### config.mk
export PLATFORM = ihp-sg13g2
export DESIGN_NAME = ddc_mixer_cic
export DESIGN_NICKNAME = d
export VERILOG_FILES = /design/src/rtl/ddc_mixer_cic.sv
export SDC_FILE = /design/constraint.sdc
export NUM_CORES = 2
export LEC_CHECK = 0
export BUFFER_PORTS_ARGS = -buffer_cell sg13g2_buf_2
export CAP_MARGIN = 15
export CORE_MARGIN = 25
export CORE_UTILIZATION = 43
export DETAILED_ROUTE_END_ITERATION = 7
export PLACE_DENSITY = 0.69
export SYNTH_ARGS = -nofsm -noshare
export SYNTH_HDL_FRONTEND = slang
export SYNTH_SLANG_ARGS = --single-unit
### constraint.sdc
create_clock -name clk -period 4.2 [get_ports clk]
set_clock_uncertainty 0.05 [all_clocks]
set_input_delay 0.84 -clock clk [delete_from_list [all_inputs] [get_ports clk]]
set_output_delay 0.84 -clock clk [all_outputs]
set_load 0.05 [all_outputs]
### src/rtl/ddc_mixer_cic.sv
// rtl/ddc_mixer_cic.sv - quadrature mixer followed by per-channel CIC decimators
// I/Q share one decimation counter and strobe; integrators wrap modulo 2^ACC_W by design.
module ddc_mixer_cic #(
  parameter int DATA_W = 10,
  parameter int LO_W   = 10,
  parameter int DEC    = 16,
  parameter int STAGES = 3,
  parameter int OUT_W  = 16
) (
  input  logic              clk,
  input  logic              rst_n,
  input  logic [DATA_W-1:0] adc_in,
  input  logic [LO_W-1:0]   lo_cos,
  input  logic [LO_W-1:0]   lo_sin,
  input  logic              in_valid,
  output logic [OUT_W-1:0]  i_out,
  output logic [OUT_W-1:0]  q_out,
  output logic              out_valid
);

  localparam int PROD_W = DATA_W + LO_W;
  localparam int CNT_W  = $clog2(DEC);
  localparam int ACC_W  = PROD_W + STAGES * CNT_W;
  localparam int SHIFT  = ACC_W - OUT_W;

  logic signed [PROD_W-1:0] adc_x, cos_x, sin_x;
  logic signed [PROD_W-1:0] p_i, p_q;
  logic                     m_valid;
  logic                     dec_stb;
  logic [CNT_W-1:0]         cnt;

  logic signed [ACC_W-1:0]  int_i [STAGES];
  logic signed [ACC_W-1:0]  int_q [STAGES];
  logic signed [ACC_W-1:0]  dly_i [STAGES];
  logic signed [ACC_W-1:0]  dly_q [STAGES];
  logic signed [ACC_W-1:0]  comb_in_i [STAGES];
  logic signed [ACC_W-1:0]  comb_in_q [STAGES];
  logic signed [ACC_W-1:0]  comb_out_i, comb_out_q;

  // Operands widened first so the product is the exact full-precision value.
  assign adc_x = PROD_W'($signed(adc_in));
  assign cos_x = PROD_W'($signed(lo_cos));
  assign sin_x = PROD_W'($signed(lo_sin));

  always_ff @(posedge clk or negedge rst_n) begin
    if (!rst_n) begin
      p_i     <= '0;
      p_q     <= '0;
      m_valid <= 1'b0;
    end else begin
      m_valid <= in_valid;
      if (in_valid) begin
        p_i <= adc_x * cos_x;
        p_q <= adc_x * sin_x;
      end
    end
  end

  always_ff @(posedge clk or negedge rst_n) begin
    if (!rst_n) begin
      for (int k = 0; k < STAGES; k++) begin
        int_i[k] <= '0;
        int_q[k] <= '0;
      end
      cnt     <= '0;
      dec_stb <= 1'b0;
    end else begin
      dec_stb <= m_valid && (cnt == CNT_W'(DEC - 1));
      if (m_valid) begin
        int_i[0] <= int_i[0] + ACC_W'(p_i);
        int_q[0] <= int_q[0] + ACC_W'(p_q);
        for (int k = 1; k < STAGES; k++) begin
          int_i[k] <= int_i[k] + int_i[k-1];
          int_q[k] <= int_q[k] + int_q[k-1];
        end
        cnt <= cnt + 1'b1;
      end
    end
  end

  // Each comb stage input is what its delay register captures on the strobe.
  always_comb begin
    comb_out_i = int_i[STAGES-1];
    comb_out_q = int_q[STAGES-1];
    for (int k = 0; k < STAGES; k++) begin
      comb_in_i[k] = comb_out_i;
      comb_in_q[k] = comb_out_q;
      comb_out_i   = comb_out_i - dly_i[k];
      comb_out_q   = comb_out_q - dly_q[k];
    end
  end

  always_ff @(posedge clk or negedge rst_n) begin
    if (!rst_n) begin
      for (int k = 0; k < STAGES; k++) begin
        dly_i[k] <= '0;
        dly_q[k] <= '0;
      end
      i_out     <= '0;
      q_out     <= '0;
      out_valid <= 1'b0;
    end else begin
      out_valid <= dec_stb;
      if (dec_stb) begin
        for (int k = 0; k < STAGES; k++) begin
          dly_i[k] <= comb_in_i[k];
          dly_q[k] <= comb_in_q[k];
        end
        i_out <= OUT_W'(comb_out_i >>> SHIFT);
        q_out <= OUT_W'(comb_out_q >>> SHIFT);
      end
    end
  end

endmodule

== Word-level counts from Yosys, hierarchy flattened ==
Index checks and enable logic that the tools add are counted.

* Logic and storage cells: 37
* Bits in registers: 463
* Output and inout port bits: 33

* Equality and inequality tests: 1
* Reduce and logical (&&, ||, !) cells: 1
* Multipliers: 2
* Add/sub/neg operators: 13

{| class="wikitable"
|+ Operators with widths
! operator !! number
|-
| 32-bit subtractor || 6
|-
| 32-bit adder || 4
|-
| 32-bit by 20-bit adder with 32-bit output || 2
|-
| 10-bit by 10-bit multiplier with 20-bit output || 2
|-
| 4-bit by 1-bit adder with 4-bit output, second input constant || 1
|-
| 4-bit equality test, second input constant || 1
|-
| 1-bit logical AND || 1
|}

== Logic depth before layout (Yosys ltp) ==
* Depth in word-level cells: 3
* Gate-level depth with buffers: 38
* Mapped depth without buffers: 27

== Worst setup path before layout ==
No wires, ideal clock.

* Path type: input to register
* Start: in lo_sin[3]
* End: reg p_q[19]
* Setup slack: -0.365 ns
* Arrival: 4.393 ns
* Path buffers: 4
* Library setup time: 0.122 ns
* Stages: 31
* Cell sequence: buf_1 -> buf_2 -> and2_1 -> buf_1 -> and3_1 -> nor4_1 -> o21ai_1 -> a21oi_1 -> nor2b_1 -> o21ai_1 -> a21o_1 -> a21oi_1 -> nand2_1 -> a21oi_1 -> o21ai_1 -> o21ai_1 -> nand3_1 -> a21oi_1 -> or2_1 -> buf_1 -> nand3_1 -> a21oi_1 -> a21oi_1 -> nor3_1 -> o21ai_1 -> a21oi_1 -> a21oi_1 -> nor3_1 -> o21ai_1 -> xnor2_1 -> mux2_1

* Cells in the longest elaborated chain, start to end: 1

{| class="wikitable"
|+ RTL lines
! element !! RTL line !! source
|-
| from (decl) || 14 || <nowiki>input logic [LO_W-1:0] lo_sin,</nowiki>
|-
| 10-bit by 10-bit multiplier with 20-bit output || 54 || <nowiki>p_q <= adc_x * sin_x;</nowiki>
|-
| to (signal assigned) || 54 ||
|-
| to (decl) || 27 || <nowiki>logic signed [PROD_W-1:0] p_i, p_q;</nowiki>
|}

No other way between the ends.
A chain may end at the register's enable or synchronous reset.

== Worst setup path in the final report ==
* Start: reg int_i (netlist bit comb_in_i[64])
* End: reg i_out[15]

* Cells in the longest elaborated chain, start to end: 3

{| class="wikitable"
|+ RTL lines
! element !! RTL line !! source
|-
| from (decl) || 32 || <nowiki>logic signed [ACC_W-1:0] int_i [STAGES];</nowiki>
|-
| from (signal, indexed assignment) || 73 || <nowiki>int_i[k] <= int_i[k] + int_i[k-1];</nowiki>
|-
| 32-bit subtractor (3 in series) || 88 || <nowiki>comb_out_i = comb_out_i - dly_i[k];</nowiki>
|-
| to (signal assigned) || 109 || <nowiki>i_out <= OUT_W'(comb_out_i >>> SHIFT);</nowiki>
|-
| to (decl) || 16 || <nowiki>output logic [OUT_W-1:0] i_out,</nowiki>
|}

No other way between the ends.

==> results.tsv <==
stage	metric	value	unit
sta	setup repair after global routing missed its margin	yes	
sta	Final Hold Vio Count	0	
floorplan	overall die width	484.5	um
worst_setup_path	crit-path max cell delay	0.24	ns
logic_synthesis	library cell with the highest instance count after synthesis	nand2_1	
sta	slew at the pin closest to its max-slew limit	0.3459	ns
floorplan	total number of placement rows	114	
route	via count	44979	
cells_and_area	diode insertion count for antenna repair	0	
route	post-DR vias/cell	5.934	
route	DRC violation total after the first TritonRoute iteration	2434	
worst_setup_path	Critical path origin	comb_in_i[64]	
placed_design	global placement routability congestion	0.4833	
sta	Final Max Slew Viols	0	
worst_setup_path	Critical Path AT	5.01	ns
worst_setup_path	launch instance of the worst register-to-register path	comb_in_i[64]	
logic_synthesis	synthesized net count	6406	
worst_setup_path	internal reg-to-reg setup slack	-0.65	ns
floorplan	Well Taps	0	
clock_tree	Clock Path Buffers	3	
run_status	violated checks	max-fanout violations, negative setup slack	
job	max_cap viols	0	
cells_and_area	combined area of the multi-input logic cells	52280	sq um
logic_synthesis	most instantiated cells after synthesis	nand2_1 (825), xnor2_1 (795), buf_1 (587), o21ai_1 (529), nor2_1 (479)	
worst_setup_path	Worst path slowest cell	a221oi_1	
sta	number of setup violations in the final report	17	
worst_setup_path	Setup crit end kind	flip-flop	
logic_synthesis	Synthesis Warnings	1	
global_routing	largest net degree at the start of global routing	17	
cells_and_area	FF/Latch Area	22710	sq um
sta	peak clock frequency supported by timing	206.3	MHz
sta	fraction of the cycle the final worst path needs	115.4	%
logic_synthesis	fraction of synthesized cell area taken by the top area cell type	27.94	%
logic_synthesis	instance count of the mapped netlist	6373	
logic_synthesis	Yosys reg bits	463	
clock_tree	total of hold buffers inserted after clock tree synthesis	0	
clock_tree	insertion delay to the later sink of the worst-skew pair	0.33	ns
worst_setup_path	critical path startpoint category	flip-flop	
clock_tree	CTS Sinks	463	
sta	clock period minus final worst setup slack	4.847	ns
cells_and_area	layout cell share with drive strength beyond 1	8.747	%
worst_setup_path	crit path capture	i_out[15]	
logic_synthesis	most used flip-flop cell after synthesis	dfrbpq_1	
floorplan	number of top-level pins	66	
floorplan	y dimension of the die	484.5	um
clock_tree	clk root buf	buf_16	
run_status	outcome	complete, but fails checks	
placed_design	DP HPWL	116.5	mm
global_routing	first-pass GRT wire length	246.2	mm
sta	worst hold slack across all endpoints	0.2265	ns
sta	max-slew headroom at the worst pin	86.21	%
logic_synthesis	most area-hungry cell type in the Yosys netlist	dfrbpq_1	
route	detailed-router iteration count before antenna repair	5	
route	DR DRC count	0	
min_path	hold path startpoint	cnt[3]	
clock_tree	Clk pin slew, worst setup/hold paths	0.02	ns
logic_synthesis	Synth Area per Inst	12.74	sq um
global_routing	residual overflow from global routing	0	
cells_and_area	Final Net Count	7608	
sta	smallest setup slack after layout	-0.6475	ns
logic_synthesis	leading cell types by total area after synthesis	dfrbpq_1 (28%), xnor2_1 (14%), nand2_1 (7.4%), o21ai_1 (5.9%), buf_1 (5.2%)	
logic_synthesis	fraction of the yosys area taken by sequential cells	27.94	%
worst_setup_path	most used cell, CP	nor4_2	
worst_setup_path	critical setup path kind	reg2reg	
route	final wirelength	154.7	mm
logic_synthesis	distinct cell type count of the synthesized netlist	38	
global_routing	Global Route Usage Sum	7.992	%
floorplan	Initial Util	43.42	%
placed_design	Port-buffer cells	65	
min_path	path class of the lowest-slack min-delay path	reg2reg	
floorplan	area enclosed by the die boundary	234800	sq um
route	antenna-violating nets left	0	
logic_synthesis	Synth Cell Area	81190	sq um
sta	max-fanout violation count	1	
cells_and_area	layout overhead on the synthesized area	17.20	%
floorplan	Core Footprint	187000	sq um
cells_and_area	filler instances	10891	
worst_setup_path	r2r worst-path depth	35	
worst_setup_path	Critical Path RT	4.36	ns
clock_tree	TritonCTS buffer count	75	
worst_setup_path	reg-to-reg endpoint	i_out[15]	
worst_setup_path	maximum fanout along the worst path	5	
route	WL/cell	20.40	um
global_routing	vias in the first global route	42458	
clock_tree	count of H-tree levels built during CTS	4	
global_routing	number of antenna violations at the first check in global routing	0	
clock_tree	TritonCTS clock tree	done	
worst max-delay path: cells and delay by family, from the launching register on:
kind	cells	cell delay (ns)
DFF	1	0.19
buffers and inverters	8	0.78
muxes	1	0.17
and+or+nand+nor	15	1.67
AOI/OAI and AO/OA	11	1.86
worst min path at each step:
stage	end	slack, ns	depth (start not counted)
floorplan	out_valid	0.14	0
global placement	cnt[3]	0.21	1
detailed placement	cnt[3]	0.22	1
CTS	cnt[3]	0.23	1
global route	int_q[95]	0.25	1
finish	cnt[3]	0.23	1
kinds of logic after synthesis:
kind of cell           Yosys count  share of synthesized area [%]
AO/OA/AOI/OAI                 1234                          15.28
XOR/XNOR                       966                          17.27
buffers and inverters         1008                          9.453
flip-flops                     463                          27.94
multiplexers                   114                          2.548
AND/OR/NAND/NOR               2588                          27.51
cell type report:
| type | instances | share of cell area (%) |
|---|---|---|
| Clock buffer | 81 | 3.861 |
| Timing Repair Buffer | 1888 | 15.90 |
| Sequential cell | 463 | 23.87 |
| Multi-Input combinational cell | 4902 | 54.94 |
| Inverter | 245 | 1.415 |
| Clock inverter | 1 | 0.005720 |
state kept, by name, summed over array words and instances (netlist names):
register and count:
int_q 64, q_out 16, cnt 4, dly_i 96
p_i 20, dec_stb 1, comb_in_q 32, comb_in_i 32
out_valid 1, dly_q 96, int_i 64, p_q 20
i_out 16, m_valid 1
routing by layer:
metal / track usage [%] / routed length [um] / vias to the layer above
Metal4: 0.01760 / 6814 / 11
Metal2: 19.87 / 82440 / 19927
Metal5: 0 / 64 / -
Metal3: 12.74 / 65330 / 1248
Metal1: - / - / 23793
through the flow:
step	utilization [%]	worst slack, ns	cells	cell area [sq um]	setup TNS (ns)
5_1_grt	50.89	-0.8866	7580	95150	-20.36
3_5_place_dp	46.22	-0.5855	7111	86420	-6.909
3_3_place_gp	46.22	-0.3542	7111	86420	-3.013
4_1_cts	48.91	-0.3995	7308	91450	-2.308
2_1_floorplan	-	-0.2099	6373	81350	-0.6398
6_report	50.89	-0.6475	7580	95150	-5.159
repair_timing:
| action | in CTS | in global routing |
|---|---|---|
| endpoints found under the setup margin | 37 | 81 |
| resized for setup | 83 | 307 |
| setup buffers | 116 | 298 |
| pin swaps | 143 | 389 |
| endpoints found under the hold margin | 0 | 0 |
layout by cell type, fill, tap and decap left out, types with 10 or more instances in the layout:
| cell type | instances |
|---|---|
| a21o_1 | 105 |
| a21oi_1 | 312 |
| a21oi_2 | 70 |
| a221oi_1 | 107 |
| a22oi_1 | 108 |
| and2_1 | 144 |
| and3_1 | 39 |
| buf_1 | 1608 |
| buf_16 | 87 |
| buf_2 | 218 |
| buf_4 | 12 |
| buf_8 | 44 |
| dfrbpq_1 | 445 |
| dfrbpq_2 | 18 |
| inv_1 | 239 |
| mux2_1 | 114 |
| nand2_1 | 785 |
| nand2_2 | 41 |
| nand2b_1 | 162 |
| nand3_1 | 198 |
| nand3b_1 | 65 |
| nand4_1 | 96 |
| nor2_1 | 454 |
| nor2_2 | 28 |
| nor2b_1 | 91 |
| nor2b_2 | 10 |
| nor3_1 | 112 |
| nor3_2 | 47 |
| nor4_1 | 38 |
| nor4_2 | 58 |
| o21ai_1 | 529 |
| or2_1 | 140 |
| or3_1 | 36 |
| or4_1 | 16 |
| xnor2_1 | 795 |
| xor2_1 | 171 |
Power is not shown: default switching activity piles up to over one toggle a cycle in this logic, so the estimate is an artifact.
